[src/rtl/fx3_pkg.sv]
`default_nettype none
// ============================================================================
// Module   : fx3_pkg
// Purpose  : Shared types and constants for the FX3 slave-FIFO read engine.
//            Read-engine state encoding, FX3 flag polarity, and default
//            latency and sizing values used as parameter defaults.
// Revision : 1.0  initial release
// ============================================================================
package fx3_pkg;

  typedef enum logic [2:0] {
    ST_IDLE        = 3'd0,
    ST_REQ         = 3'd1,
    ST_ADDR_WAIT   = 3'd2,
    ST_OE_SETUP    = 3'd3,
    ST_BURST       = 3'd4,
    ST_SINGLE      = 3'd5,
    ST_SINGLE_WAIT = 3'd6,
    ST_DRAIN       = 3'd7
  } rx_state_e;

  // FX3 flags are active low: the asserted level means "empty" / "partially empty".
  localparam logic FX3_FLAG_EMPTY  = 1'b0;
  localparam logic FX3_FLAG_PEMPTY = 1'b0;

  localparam int DEF_DW           = 32;
  localparam int DEF_RD_LATENCY   = 2;
  localparam int DEF_FLAG_LATENCY = 3;
  localparam int DEF_SKID_DEPTH   = 8;

endpackage : fx3_pkg
`default_nettype wire

[src/rtl/fx3_rx_skid_fifo.sv]
`default_nettype none
// ============================================================================
// Module   : fx3_rx_skid_fifo
// Purpose  : Synchronous DEPTH x DW FIFO with occupancy count and
//            first-word-fall-through output. Absorbs words still arriving
//            from FX3 after the read strobe has been withdrawn.
// Ports    : clk_i, rst_i (sync, active high)
//            push_i/push_data_i  write side (caller guarantees no overflow)
//            pop_i               consume head word (ignored when empty)
//            data_o/valid_o      head word, zero while empty
//            count_o             current occupancy
// Revision : 1.0  initial release
// ============================================================================
module fx3_rx_skid_fifo
  import fx3_pkg::*;
#(
  parameter int DW    = DEF_DW,
  parameter int DEPTH = DEF_SKID_DEPTH
) (
  input  logic                     clk_i,
  input  logic                     rst_i,
  input  logic                     push_i,
  input  logic [DW-1:0]            push_data_i,
  input  logic                     pop_i,
  output logic [DW-1:0]            data_o,
  output logic                     valid_o,
  output logic [$clog2(DEPTH):0]   count_o
);

  localparam int AW = $clog2(DEPTH);
  localparam int CW = AW + 1;

  logic [DW-1:0] mem_q [DEPTH];
  logic [AW-1:0] wr_ptr_q;
  logic [AW-1:0] rd_ptr_q;
  logic [CW-1:0] count_q;
  logic          w_pop;

  assign w_pop = pop_i && (count_q != '0);

  // Storage needs no reset: entries are only observable once written.
  always_ff @(posedge clk_i) begin
    if (push_i) begin
      mem_q[wr_ptr_q] <= push_data_i;
    end
  end

  always_ff @(posedge clk_i) begin
    if (rst_i) begin
      wr_ptr_q <= '0;
      rd_ptr_q <= '0;
      count_q  <= '0;
    end else begin
      if (push_i) begin
        wr_ptr_q <= wr_ptr_q + AW'(1);
      end
      if (w_pop) begin
        rd_ptr_q <= rd_ptr_q + AW'(1);
      end
      case ({push_i, w_pop})
        2'b10:   count_q <= count_q + CW'(1);
        2'b01:   count_q <= count_q - CW'(1);
        default: count_q <= count_q;
      endcase
    end
  end

  assign valid_o = (count_q != '0);
  assign data_o  = valid_o ? mem_q[rd_ptr_q] : '0;
  assign count_o = count_q;

endmodule : fx3_rx_skid_fifo
`default_nettype wire

[src/rtl/fx3_slave_fifo_rx.sv]
`default_nettype none
// ============================================================================
// Module   : fx3_slave_fifo_rx
// Purpose  : FX3 synchronous slave-FIFO read engine. Drains an FX3 producer
//            socket into a valid/ready stream, tracking read-data and flag
//            latency with credit accounting against an internal skid FIFO.
// Ports    : CLK100, RESET (sync, active high), EN, SOCKET
//            BUS_REQ/BUS_GNT       shared FX3 bus arbitration
//            ADDR, SLCS_N, SLOE_N, SLRD_N, DQ_IN, FLAG_EMPTY_N, FLAG_PEMPTY_N
//                                  FX3 slave-FIFO interface
//            OUT_DATA/OUT_VALID/OUT_READY  output stream
// Options  : FX3_RX_STATS_EN adds RX_WORDS (wrapping pushed-word count) and
//            RX_STALL (sticky: a read was withheld for lack of credit).
// Revision : 1.0  initial release
// ============================================================================
module fx3_slave_fifo_rx
  import fx3_pkg::*;
#(
  parameter int DW           = DEF_DW,
  parameter int RD_LATENCY   = DEF_RD_LATENCY,
  parameter int FLAG_LATENCY = DEF_FLAG_LATENCY,
  parameter int SKID_DEPTH   = DEF_SKID_DEPTH
) (
  input  logic          CLK100,
  input  logic          RESET,
  input  logic          EN,
  input  logic [1:0]    SOCKET,
  output logic          BUS_REQ,
  input  logic          BUS_GNT,
  output logic [1:0]    ADDR,
  output logic          SLCS_N,
  output logic          SLOE_N,
  output logic          SLRD_N,
  input  logic [DW-1:0] DQ_IN,
  input  logic          FLAG_EMPTY_N,
  input  logic          FLAG_PEMPTY_N,
  output logic [DW-1:0] OUT_DATA,
  output logic          OUT_VALID,
  input  logic          OUT_READY
`ifdef FX3_RX_STATS_EN
  ,output logic [31:0]  RX_WORDS
  ,output logic         RX_STALL
`endif
);

  localparam int CW = $clog2(SKID_DEPTH) + 1;

  rx_state_e             state_q, state_d;
  logic [1:0]            addr_q, addr_d;
  logic [7:0]            wait_q, wait_d;
  logic [RD_LATENCY-1:0] rd_pipe_q;

  logic [CW-1:0] w_skid_count;
  int            w_inflight;
  logic          w_credit_ok;
  logic          w_stop;
  logic          w_empty;
  logic          w_pempty;
  logic          w_want_rd;
  logic          w_rd;
  logic          w_drain_done;
  logic          w_push;
  logic          w_pop;
  logic          w_cs_active;
  logic          w_oe_active;

  assign w_empty  = (FLAG_EMPTY_N == FX3_FLAG_EMPTY);
  assign w_pempty = (FLAG_PEMPTY_N == FX3_FLAG_PEMPTY);
  assign w_stop   = !EN || !BUS_GNT;

  // A read may only be issued if the word it returns is guaranteed a skid
  // slot, counting every word still travelling through the read pipeline.
  assign w_inflight  = $countones(rd_pipe_q);
  assign w_credit_ok = (int'(w_skid_count) + w_inflight + 1) <= SKID_DEPTH;
  assign w_rd        = w_want_rd && w_credit_ok;

  always_ff @(posedge CLK100) begin
    if (RESET) begin
      state_q   <= ST_IDLE;
      addr_q    <= '0;
      wait_q    <= '0;
      rd_pipe_q <= '0;
    end else begin
      state_q   <= state_d;
      addr_q    <= addr_d;
      wait_q    <= wait_d;
      rd_pipe_q <= (rd_pipe_q << 1) | RD_LATENCY'(w_rd);
    end
  end

  always_comb begin
    state_d      = state_q;
    addr_d       = addr_q;
    wait_d       = wait_q;
    w_want_rd    = 1'b0;
    w_drain_done = 1'b0;
    case (state_q)
      ST_IDLE: begin
        if (EN) state_d = ST_REQ;
      end
      ST_REQ: begin
        if (!EN) begin
          state_d = ST_IDLE;
        end else if (BUS_GNT) begin
          state_d = ST_ADDR_WAIT;
          addr_d  = SOCKET;
          wait_d  = '0;
        end
      end
      // Flags are stale right after an address change; wait them out.
      ST_ADDR_WAIT: begin
        if (w_stop)                                 state_d = ST_DRAIN;
        else if (wait_q == 8'(FLAG_LATENCY - 1))    state_d = ST_OE_SETUP;
        else                                        wait_d  = wait_q + 8'd1;
      end
      ST_OE_SETUP: begin
        state_d = w_stop ? ST_DRAIN : ST_BURST;
      end
      ST_BURST: begin
        if (w_stop || w_empty)  state_d   = ST_DRAIN;
        else if (w_pempty)      state_d   = ST_SINGLE;
        else                    w_want_rd = 1'b1;
      end
      // Near empty: one word at a time, then let the flags catch up.
      ST_SINGLE: begin
        if (w_stop || w_empty) begin
          state_d = ST_DRAIN;
        end else begin
          w_want_rd = 1'b1;
          if (w_credit_ok) begin
            state_d = ST_SINGLE_WAIT;
            wait_d  = '0;
          end
        end
      end
      ST_SINGLE_WAIT: begin
        if (w_stop)                                 state_d = ST_DRAIN;
        else if (wait_q == 8'(FLAG_LATENCY - 1))    state_d = ST_BURST;
        else                                        wait_d  = wait_q + 8'd1;
      end
      // Keep the bus until every issued read has returned its word.
      ST_DRAIN: begin
        if (w_inflight == 0) begin
          w_drain_done = 1'b1;
          state_d      = ST_IDLE;
        end
      end
      default: state_d = ST_IDLE;
    endcase
  end

  assign w_cs_active = (state_q inside {ST_ADDR_WAIT, ST_OE_SETUP, ST_BURST,
                                        ST_SINGLE, ST_SINGLE_WAIT, ST_DRAIN});
  assign w_oe_active = (state_q inside {ST_OE_SETUP, ST_BURST, ST_SINGLE,
                                        ST_SINGLE_WAIT, ST_DRAIN});

  assign BUS_REQ = (state_q != ST_IDLE) && !w_drain_done;
  assign SLCS_N  = !(w_cs_active && !w_drain_done);
  assign SLOE_N  = !(w_oe_active && !w_drain_done);
  assign SLRD_N  = !w_rd;
  assign ADDR    = addr_q;

  assign w_push = rd_pipe_q[RD_LATENCY-1];
  assign w_pop  = OUT_VALID && OUT_READY;

  fx3_rx_skid_fifo #(
    .DW    (DW),
    .DEPTH (SKID_DEPTH)
  ) u_skid (
    .clk_i       (CLK100),
    .rst_i       (RESET),
    .push_i      (w_push),
    .push_data_i (DQ_IN),
    .pop_i       (w_pop),
    .data_o      (OUT_DATA),
    .valid_o     (OUT_VALID),
    .count_o     (w_skid_count)
  );

`ifdef FX3_RX_STATS_EN
  logic [31:0] rx_words_q;
  logic        rx_stall_q;

  always_ff @(posedge CLK100) begin
    if (RESET) begin
      rx_words_q <= '0;
      rx_stall_q <= 1'b0;
    end else begin
      if (w_push) rx_words_q <= rx_words_q + 32'd1;
      if (w_want_rd && !w_credit_ok) rx_stall_q <= 1'b1;
    end
  end

  assign RX_WORDS = rx_words_q;
  assign RX_STALL = rx_stall_q;
`else
  // Statistics counters are not built.
`endif

endmodule : fx3_slave_fifo_rx
`default_nettype wire

[config.mk]
export PLATFORM = asap7
export DESIGN_NAME = fx3_slave_fifo_rx
export DESIGN_NICKNAME = d
export VERILOG_FILES = /design/src/rtl/fx3_pkg.sv /design/src/rtl/fx3_rx_skid_fifo.sv /design/src/rtl/fx3_slave_fifo_rx.sv
export SDC_FILE = /design/constraint.sdc
export NUM_CORES = 1
export LEC_CHECK = 0
export BUFFER_PORTS_ARGS = -buffer_cell BUFx2_ASAP7_75t_R
export CAP_MARGIN = 10
export CORE_UTILIZATION = 53
export CORNER = WC
export DETAILED_ROUTE_END_ITERATION = 10
export PLACE_DENSITY = 0.71
export REMOVE_ABC_BUFFERS = 1
export SYNTH_ARGS = -nofsm -noshare
export SYNTH_HDL_FRONTEND = slang
export SYNTH_HIERARCHICAL = 1
export SYNTH_MINIMUM_KEEP_SIZE = 0
export SYNTH_SLANG_ARGS = --single-unit
[constraint.sdc]
# times in ps, capacitances in fF
create_clock -name CLK100 -period 1309 [get_ports CLK100]
set_clock_uncertainty 5 [all_clocks]
set_input_delay 130.9 -clock CLK100 [delete_from_list [all_inputs] [get_ports CLK100]]
set_output_delay 130.9 -clock CLK100 [all_outputs]
set_load 0.5 [all_outputs]
# After elaboration in Yosys (flattened, before gate mapping)
# Memory sizes are Yosys's and may differ from the RTL's. A register that Yosys moved wholly into a read port is not among the register bits.
# Cells that the tools add are included.
# Widths: inputs -> output; s select.
[classes]
magnitude_cmp = 1
n_reduce_logical = 26
eq_ne = 23
muxes = 33
n_bitwise = 2
n_addsub = 8
[op_table]
columns = ["cell", "n"]
rows = [
  ["$mux 8", 6],
  ["$mux 3", 14],
  ["$logic_not 32->1", 1],
  ["$mux 32", 1],
  ["$pmux 3 s8", 1],
  ["$pmux 8 s3", 1],
  ["$ne 2x2->1 const B", 8],
  ["$ne 3x3->1 const B", 5],
  ["$reduce_and 7->1", 2],
  ["$eq 3x3->1 const B", 4],
  ["$add 8x1->8 const B", 1],
  ["$eq 8x2->1 const B", 1],
  ["$pmux 4 s2", 1],
  ["$mux 1", 7],
  ["$add 3x1->3 const B", 2],
  ["$add 5x1->6 const B", 1],
  ["$eq 3x2->1 const B", 2],
  ["$le 6x4->1 const B", 1],
  ["$logic_and 1x1->1", 6],
  ["$logic_not 1->1", 6],
  ["$reduce_bool 3->1", 2],
  ["$reduce_bool 6->1", 1],
  ["$add 4x2->5", 1],
  ["$reduce_bool 5->1", 1],
  ["other kinds (16)", 17],
]
[totals]
mem_bits_rw = 256
mem_count = 1
out_inout_bits = 39
reg_bits = 25
[mem_list]
columns = ["memory", "depth", "width", "read_ports", "rd_ports_with_merged_regs", "write_ports", "line_no", "text"]
rows = [
  ["u_skid.mem_q", 8, 32, 1, 1, 1, "fx3_rx_skid_fifo.sv:33", "logic [DW-1:0] mem_q [DEPTH];"],
]

# Logic depth before layout (Yosys ltp)
# Gate-level depths: netlist of the first run.
[logic_depth]
word_depth = 7
depth_mapped = 13
ltp_nobuf = 11

# Modules after synthesis
# The synthesis of the first run kept the hierarchy.
[by_module_without_submodules]
columns = ["mod", "cells_each", "instances", "area_per_inst_um2", "seq_area_each_um2"]
rows = [
  ["fx3_rx_skid_fifo", 1374, 1, 182.614, 78.440],
  ["fx3_slave_fifo_rx", 135, 1, 15.965, 4.374],
]

# Worst setup path after synthesis of the first run
# OpenSTA, ideal clock, no wires.
[synth_path]
path_kind = "register to register"
startpoint = "register u_skid.count_q[3] (netlist: u_skid/count_o[3])"
endpoint = "register u_skid.count_q[2] (netlist: u_skid/count_o[2])"
stages_incl_launch_ff = 14
n_path_buf = 2
period_less_slack_ps = 613.9
required_ps = 1295.5
setup_time_ps = 8.5
t_arrival_ps = 600.5
setup_slack_ps = 695.1
cell_sequence = "DFFHQNx1 > AND4x2 > INVx2 > BUFx3 > AND2x2 > INVx1 > OR3x1 > INVx1 > FAx1 > INVx1 > OR3x1 > AO21x1 > OA211x2 > BUFx2"
[synth_via]
elab_chain_len = 5
[synth_rtl]
columns = ["item", "line_no", "text"]
rows = [
  ["from (decl)", "fx3_rx_skid_fifo.sv:36", "logic [CW-1:0] count_q;"],
  ["from (signal assigned)", "fx3_rx_skid_fifo.sv:61", "2'b10: count_q <= count_q + CW'(1);"],
  ["from (signal assigned)", "fx3_rx_skid_fifo.sv:62", "2'b01: count_q <= count_q - CW'(1);"],
  ["from (signal assigned)", "fx3_rx_skid_fifo.sv:63", "default: count_q <= count_q;"],
  ["$reduce_bool 4->1 *", "fx3_rx_skid_fifo.sv:68", "assign valid_o = (count_q != '0);"],
  ["via OUT_VALID", "fx3_slave_fifo_rx.sv:38", "output logic OUT_VALID,"],
  ["$logic_and 1x1->1 *", "fx3_slave_fifo_rx.sv:164", "assign w_pop = OUT_VALID && OUT_READY;"],
  ["via w_pop", "fx3_slave_fifo_rx.sv:63", "logic w_pop;"],
  ["$logic_and 1x1->1 *", "fx3_rx_skid_fifo.sv:39", "assign w_pop = pop_i && (count_q != '0);"],
  ["$eq 2x1->1 / $eq 2x2->1 (equally long branches)", "fx3_rx_skid_fifo.sv:60", "case ({push_i, w_pop})"],
  ["$pmux 4 s2 / $reduce_bool 2->1 (equally long branches)", "-", ""],
]
# Mark *: on every way through the listed nets, which the timed path passes. The rest lies on a longest branch.
# A chain may end at the register's enable or synchronous reset.

==> results.sh, run 1 <==
export IMPL_status="finished, final reports clean"
export IMPL_grtUsageTotal=0.0956
export IMPL_route_m3_wl_um=1700
export IMPL_n_antenna_cell=0
export IMPL_vias_per_cell=7.38
export IMPL_synth_cells=1509
export IMPL_layout_commonest_cell="AO21x1"
export IMPL_worstPathArrival_ps=774
export IMPL_ys_top_cells_by_area="DFFHQNx1 42%, AO21x1 16%, NOR2x1 12%"
export IMPL_setup_tns_ps=0
export IMPL_yosys_most_used_dff="DFFHQNx1"
export IMPL_cts_resized=0
export IMPL_coreArea_um2=370
export IMPL_fp_row_count=71
export IMPL_hold_class="input port to flop"
export IMPL_wl_m4_um=266
export IMPL_grt_max_degree=111
export IMPL_fin_crit_sh=0.695
export IMPL_cts_buffers=36
export IMPL_grt_pass1_wl_um=5760
export IMPL_start_kind="flop"
export IMPL_wl_m2_um=1560
export IMPL_cp_slowest_stage_delay_ps=167
export IMPL_fillers=1950
export IMPL_netlist_area_leader_share=0.417
export IMPL_holdBufCountCts=0
export IMPL_cp_cell_sequence="INVx4 > BUFx2 > AO21x1 > AOI22x1 > OA211x2 > BUFx2"
export IMPL_crit_slowest_cell="DFFHQNx3"
export IMPL_drtIter0Drc=400
export IMPL_ys_warn_count=33
export IMPL_hold_violations=0
export IMPL_first_pass_iters=6
export IMPL_placed_area_um2=193
export IMPL_die_area_um2=456
export IMPL_end_kind="output pin"
export IMPL_mostFrequentLayoutCells="361 x AO21x1, 281 x DFFHQNx1, 264 x NOR2x1, 108 x BUFx2, 99 x AND2x2"
export IMPL_clock_fmax_ghz=1.10
export IMPL_initial_core_util=0.537
export IMPL_cp_data_required_time_ps=1173
export IMPL_yosysTopAreaCell="DFFHQNx1"
export IMPL_drt_total_wl_um=3620
export IMPL_setup_viol=0
export IMPL_maxSlewHeadroom=0.0245
export IMPL_final_area_um2=203
export IMPL_grt_remaining_overflow=0
export IMPL_power_leakage_uw=2.88
export IMPL_globalplace_congestion=0.528
export IMPL_cts_sinks=284
export IMPL_crit_fanout=69
export IMPL_drc_errors=0
export IMPL_syn_area_per_cell_um2=0.132
export IMPL_die_h_um=21.4
export IMPL_insertion_delay_ps=138
export IMPL_ys_async_sr_fraction=0
export IMPL_drt_antenna_violating_nets=0
export IMPL_numPortBuffers=79
export IMPL_cpMostUsedCell="BUFx2"
export IMPL_ys_types=42
export IMPL_critPathKind="flop to output pin"
export IMPL_boundaryPins=80
export IMPL_cts_htree_levels=2
export IMPL_multiInputGateArea_um2=95.8
export IMPL_holdWs_ps=35.5
export IMPL_fin_nets=1535
export IMPL_cts_root_buf="BUFx4"
export IMPL_drive_gt1_frac=0.245
export IMPL_syn2layout_area_growth_pct=2.00
export IMPL_synth_seq_cells=284
export IMPL_power_density_mw_per_mm2=2170
export IMPL_top_layer_used="M5"
export IMPL_peakVddDrop_v=0.000815
export IMPL_max_cap_violations=0
export IMPL_rsz0062_at_grt="false"
export IMPL_synthesis_area_um2=199
export IMPL_yosysSeqAreaShare=0.417
export IMPL_grt_pass1_vias=11400
export IMPL_tightest_slew_ps=312
export IMPL_seqCellArea_um2=82.9
export IMPL_die_w_um=21.4
export IMPL_post_route_min_period_ps=910
export IMPL_dp_hpwl_um=2170
export IMPL_cts_setup_buffers=0
export IMPL_vias=12200
export IMPL_avgRoutedWirePerCell_um=2.18
export IMPL_clkSlewWorstSetupHoldPaths_ps=22
export IMPL_clockBufferDepth=3
export IMPL_cts_tree="done"
export IMPL_drv_slew=0
[area by class of cell]
type                    instances  area share
clock buffers                  62      0.0456
flip-flops and latches        284       0.409
repair buffers                100      0.0369
well taps                     142      0.0204
inverters                      67      0.0149
multi-input cells            1004       0.473
[Yosys cell counts (2+ instances only)]
library cell and instances:
NAND2x1 45, BUFx2 49, AND2x2 99, OR4x1 4, AND3x1 10, DFFHQNx1 284
AND2x4 11, AO32x1 8, OR3x1 13, INVx1 63, OA211x2 73, BUFx12f 9
BUFx4f 17, BUFx6f 33, OA21x2 5, AOI22x1 32, OR2x2 5, AND5x1 3
AND4x1 12, AO21x1 361, INVx2 3, OAI21x1 38, BUFx5 3, AOI221x1 2
XOR2x2 3, BUFx3 41, NOR2x1 264, AOI21x1 4, AOI211x1 2
[metal layers]
| layer | global-route usage | vias to the layer above |
|---|---|---|
| M1 | - | 5024 |
| M2 | 0.235 | 6594 |
| M3 | 0.190 | 531 |
| M4 | 0.0206 | 97 |
| M5 | 0.0202 | 0 |
| M6 | 0 | 0 |
| M7 | 0 | - |
[final timing paths]
| check | start | end | slack [ps] | depth (start not counted) |
|---|---|---|---|---|
| hold reg to reg | rd_pipe_q[0] | rd_pipe_q[1] | 94 | 1 |
| setup reg to reg | u_skid/count_o[3] | u_skid/count_o[2] | 615 | 11 |
| hold / removal | DQ_IN[19] | u_skid/mem_q[1][19] | 36 | 2 |
| setup / recovery | flop | OUT_DATA[14] | 399 | 6 |
[power breakdown]
part	leakage [µW]	switching, µW	internal [µW]
sequential	0.727	7.98	215
clock	0.169	70.7	102
combinational	1.99	16.5	24.7
total	2.88	95.2	342
[stage by stage]
step / util / power [µW] / worst slack (ps) / cells
after floorplan: - / 264 / -181 / 1355
after global placement: 0.523 / 274 / 553 / 1597
after detailed placement: 0.523 / 274 / 557 / 1597
after CTS: 0.548 / 442 / 409 / 1659
after global routing: 0.548 / 452 / 368 / 1659
final: 0.548 / 440 / 399 / 1659
[logic make-up (layout without fill, tap and decap cells)]
logic type,Yosys count,after routing,synth area share
AOI/OAI and AO/OA,528,528,0.265
xor gates and xnor gates,4,4,0.00323
adders and majority gates,2,2,0.00169
buffers and inverters,221,229,0.101
DFF,284,284,0.417
and+or+nand+nor,470,470,0.213
[critical path, delay by kind of cell (launching register included)]
kind,cells,cell delay (ps)
compound gates,3,143
flops,1,167
buf+inv,3,284
[flip-flops by register name, indices dropped and copies added (netlist names), named ones only]
name,cells
ADDR,2
u_skid/count_o,4
u_skid/mem_q,256
u_skid/rd_ptr_q,3
wait_q,8
u_skid/wr_ptr_q,3
state_q,3
rd_pipe_q,2
(Power assumes the default switching activity.)
==> run 2: changes to the inputs <==
- clock period: 1309 -> 840 ps (I/O delays scaled with it)
==> results.sh, run 2 (synthesis results as in run 1) <==
export IMPL_status="complete, but fails checks"
export IMPL_violations="max-slew violations"
export IMPL_r2r_cells=11
export IMPL_peakVddDrop_v=0.00120
export IMPL_layout_commonest_cell="AO21x1"
export IMPL_avgRoutedWirePerCell_um=2.10
export IMPL_worstPathArrival_ps=698
export IMPL_cts_tree="done"
export IMPL_first_pass_iters=4
export IMPL_syn2layout_area_growth_pct=3.39
export IMPL_grtUsageTotal=0.0937
export IMPL_power_density_mw_per_mm2=3330
export IMPL_n_antenna_cell=0
export IMPL_cts_root_buf="BUFx4"
export IMPL_cts_setup_buffers=0
export IMPL_crit_slowest_cell="DFFHQNx3"
export IMPL_die_area_um2=456
export IMPL_cp_data_required_time_ps=751
export IMPL_drive_gt1_frac=0.263
export IMPL_grt_max_degree=91
export IMPL_drc_errors=0
export IMPL_boundaryPins=80
export IMPL_power_leakage_uw=2.93
export IMPL_mostFrequentLayoutCells="361 x AO21x1, 281 x DFFHQNx1, 264 x NOR2x1, 133 x BUFx2, 99 x AND2x2"
export IMPL_cts_htree_levels=2
export IMPL_drt_antenna_violating_nets=0
export IMPL_clockBufferDepth=3
export IMPL_grt_remaining_overflow=0
export IMPL_holdPathStages=3
export IMPL_drt_total_wl_um=3560
export IMPL_critPathBufInv=3
export IMPL_rsz0062_at_grt="false"
export IMPL_fp_row_count=71
export IMPL_place_ws_ps=157
export IMPL_tightest_slew_ps=335
export IMPL_dp_cells=1595
export IMPL_final_util=0.556
export IMPL_hold_class="input port to flop"
export IMPL_instances_no_fill=1696
export IMPL_worst_path_stages=6
export IMPL_end_kind="output pin"
export IMPL_largest_register_ffs=256
export IMPL_fin_crit_sh=0.937
export IMPL_hold_violations=0
export IMPL_die_h_um=21.4
export IMPL_vias_per_cell=7.26
export IMPL_cts_buffers=37
export IMPL_globalplace_congestion=0.542
export IMPL_grt_pass1_vias=11800
export IMPL_numPortBuffers=79
export IMPL_clkSlewWorstSetupHoldPaths_ps=22
export IMPL_maxSlewHeadroom=-0.0466
export IMPL_coreArea_um2=370
export IMPL_regMostFlops="u_skid/mem_q"
export IMPL_insertion_delay_ps=137
export IMPL_die_w_um=21.4
export IMPL_cp_slowest_stage_delay_ps=159
export IMPL_critPathKind="flop to output pin"
export IMPL_drv_slew=62
export IMPL_vias=12300
export IMPL_cp_cell_sequence="INVx4 > BUFx6f > AO21x1 > AOI22x1 > OA211x2 > BUFx2"
export IMPL_cts_sinks=284
export IMPL_setup_viol=0
export IMPL_start_kind="flop"
export IMPL_dp_hpwl_um=2080
export IMPL_cp_top_family="buffers and inverters"
export IMPL_fillers=1897
export IMPL_max_cap_violations=0
export IMPL_fin_nets=1570
export IMPL_post_route_min_period_ps=787
export IMPL_grt_pass1_wl_um=5700
export IMPL_drtIter0Drc=282
export IMPL_clock_fmax_ghz=1.27
export IMPL_finalWorstSetupSlack_ps=53.1
export IMPL_crit_fanout=60
export IMPL_initial_core_util=0.537
## run 2: changes by cell type in the layout (fill, tap and decap cells not counted), sizes merged
| cell | change |
|---|---|
| BUF | +35 |
| INV | +2 |
## run 2: timing repair
item / 4_1_cts / 5_1_grt
hold buffers: 35 / 1
resized for setup: 0 / 0
endpoints found under the hold margin: 264 / 1
## run 2: tightest hold or removal path: stages
cell and delay [ps]:
BUFx2 23, BUFx2 36, AO21x1 35
## run 2: final cells by class
cell class	count	area (µm²)	area share
Inverter	67	3.02	0.0147
Clock buffer	63	9.11	0.0444
Tap cell	142	4.14	0.0202
Sequential cell	284	82.9	0.404
Clock inverter	2	0.146	0.000710
Multi-Input combinational cell	1004	95.8	0.467
Timing Repair Buffer	134	10.2	0.0496
## run 2: through the flow
stage | setup TNS, ps | cell area [µm²] | power (µW) | hold slack [ps]
floorplan | -19307 | 182 | 411 | 70.3
global placement | 0 | 193 | 424 | 93.2
CTS | 0 | 205 | 687 | 0.784
global route | 0 | 205 | 703 | 4.71
finish | 0 | 205 | 684 | 14.7
detailed placement | 0 | 193 | 425 | 93.9
## run 2: layer usage
metal | wire length, µm | vias up | part of all wire | global-route usage
M4 | 263 | 97 | 0.074 | 0.0211
M7 | 0 | - | 0 | 0
M5 | 83 | 0 | 0.023 | 0.0172
M2 | 1520 | 6630 | 0.43 | 0.227
M1 | - | 5096 | - | -
M6 | 0 | 0 | 0 | 0
M3 | 1690 | 491 | 0.47 | 0.190
## run 2: path summary, 6_finish.rpt
check | to | from | slack, ps
min | u_skid/mem_q[6][29] | DQ_IN[29] | 15
max | OUT_DATA[13] | flop | 53
max reg2reg | u_skid/count_o[2] | u_skid/count_o[3] | 146
min reg2reg | rd_pipe_q[1] | rd_pipe_q[0] | 94
## run 2: where the power goes
group	internal [µW]	leakage [µW]	switching, µW
Clock	156	0.166	111
Combinational	40.1	2.03	25.9
Sequential	335	0.727	12.4
Total	531	2.93	150
==> run 3: changes to the inputs <==
- CTS_BUF_LIST: unset -> BUFx8_ASAP7_75t_R
- SLEW_MARGIN: unset -> 30
==> results.sh, run 3 (synthesis results as in run 1) <==
export IMPL_grt_pass1_wl_um=5660
export IMPL_grt_pass1_vias=11600
export IMPL_max_cap_violations=0
export IMPL_r2r_cells=11
export IMPL_peakVddDrop_v=0.00116
export IMPL_vias=12400
export IMPL_hold_class="input port to flop"
export IMPL_drtIter0Drc=321
export IMPL_seqCellArea_um2=82.9
export IMPL_drt_total_wl_um=3550
export IMPL_setup_viol=0
export IMPL_boundaryPins=80
export IMPL_cts_tree="done"
export IMPL_n_antenna_cell=0
export IMPL_fp_row_count=71
export IMPL_cts_htree_levels=2
export IMPL_die_h_um=21.4
export IMPL_power_density_mw_per_mm2=3370
export IMPL_grtUsageTotal=0.0934
export IMPL_clock_fmax_ghz=1.35
export IMPL_die_w_um=21.4
export IMPL_fin_nets=1547
export IMPL_final_util=0.557
export IMPL_drive_gt1_frac=0.245
export IMPL_final_area_um2=206
export IMPL_cts_sinks=284
export IMPL_die_area_um2=456
export IMPL_holdWs_ps=10.1
export IMPL_grt_max_degree=66
export IMPL_drc_errors=0
export IMPL_initial_core_util=0.537
export IMPL_cts_setup_buffers=0
export IMPL_numPortBuffers=79
export IMPL_grt_remaining_overflow=0
export IMPL_mostFrequentLayoutCells="361 x AO21x1, 281 x DFFHQNx1, 264 x NOR2x1, 99 x AND2x2, 85 x BUFx2"
export IMPL_holdBufCountCts=0
export IMPL_rsz0062_at_grt="false"
export IMPL_critPathKind="flop to output pin"
export IMPL_avgRoutedWirePerCell_um=2.12
export IMPL_drt_antenna_violating_nets=0
export IMPL_cts_root_buf="BUFx8"
export IMPL_end_kind="output pin"
export IMPL_r2r_slack_ps=208
export IMPL_r2r_start="u_skid/count_o[3]"
export IMPL_multiInputGateArea_um2=95.8
export IMPL_post_route_min_period_ps=738
export IMPL_clkSlewWorstSetupHoldPaths_ps=22
export IMPL_crit_fanout=37
export IMPL_holdPathEnd="u_skid/mem_q[6][29]"
export IMPL_layout_commonest_cell="AO21x1"
export IMPL_hp_start="DQ_IN[29]"
export IMPL_holdPathStages=2
export IMPL_dp_hpwl_um=2100
export IMPL_start_kind="flop"
export IMPL_cp_data_required_time_ps=751
export IMPL_hold_violations=0
export IMPL_fin_crit_sh=0.879
export IMPL_regMostFlops="u_skid/mem_q"
export IMPL_first_pass_iters=4
export IMPL_coreArea_um2=370
export IMPL_largest_register_ffs=256
export IMPL_tightest_slew_ps=219
export IMPL_syn2layout_area_growth_pct=3.64
export IMPL_cts_buffers=38
export IMPL_p_total_uw=693
export IMPL_placed_area_um2=194
export IMPL_finalWorstSetupSlack_ps=102
export IMPL_drv_slew=0
export IMPL_cts_resized=0
export IMPL_vias_per_cell=7.39
export IMPL_power_leakage_uw=3.02
export IMPL_r2r_end="u_skid/count_o[2]"
export IMPL_maxSlewHeadroom=0.315
export IMPL_place_ws_ps=158
export IMPL_globalplace_congestion=0.542
export IMPL_insertion_delay_ps=116
export IMPL_worstPathArrival_ps=649
export IMPL_clockBufferDepth=3
export IMPL_status="finished, final reports clean"
export IMPL_fillers=1910
-- run 3: area by class of cell --
class	count	area share
well taps	142	0.0201
flip-flops and latches	284	0.403
repair buffers	110	0.0492
clock inverters	14	0.00347
inverters	67	0.0147
multi-input cells	1004	0.466
clock buffers	52	0.0442
-- run 3: routing by layer --
metal  wire (µm)  global-route usage
M3          1680               0.186
M5            96              0.0231
M2          1510               0.223
M7             0                   0
M6             0                   0
M4           268              0.0235
-- run 3: how the worst max path moves through the flow --
| stage | end | depth (start not counted) | slack (ps) | startpoint |
|---|---|---|---|---|
| 6_report | OUT_DATA[2] | 8 | 102 | flop |
| 4_1_cts | OUT_DATA[3] | 6 | 91 | flop |
| 3_5_place_dp | u_skid/count_o[2] | 11 | 158 | u_skid/count_o[3] |
| 3_3_place_gp | u_skid/count_o[2] | 11 | 171 | u_skid/count_o[3] |
| 5_1_grt | OUT_DATA[2] | 8 | 78 | flop |
| 2_1_floorplan | OUT_DATA[0] | 4 | -603 | flop |
-- run 3: per-stage QoR --
stage	TNS, ps	cells
after floorplan	-19307	1355
after global placement	0	1595
after detailed placement	0	1599
after CTS	0	1665
after global routing	0	1673
final	0	1673
-- run 3: power breakdown --
part / internal [µW] / total, µW / switching, µW
logic: 38.6 / 66.0 / 25.3
registers: 336 / 349 / 12.4
clock network: 166 / 279 / 112
-- run 3: critical path: stages (launching register included) --
cell and delay, ps:
DFFHQNx3 158, INVx4 43, BUFx16f 47, BUFx12f 36, BUFx6f 61, AO21x1 45, AOI22x1 17, OA211x2 65
BUFx2 32
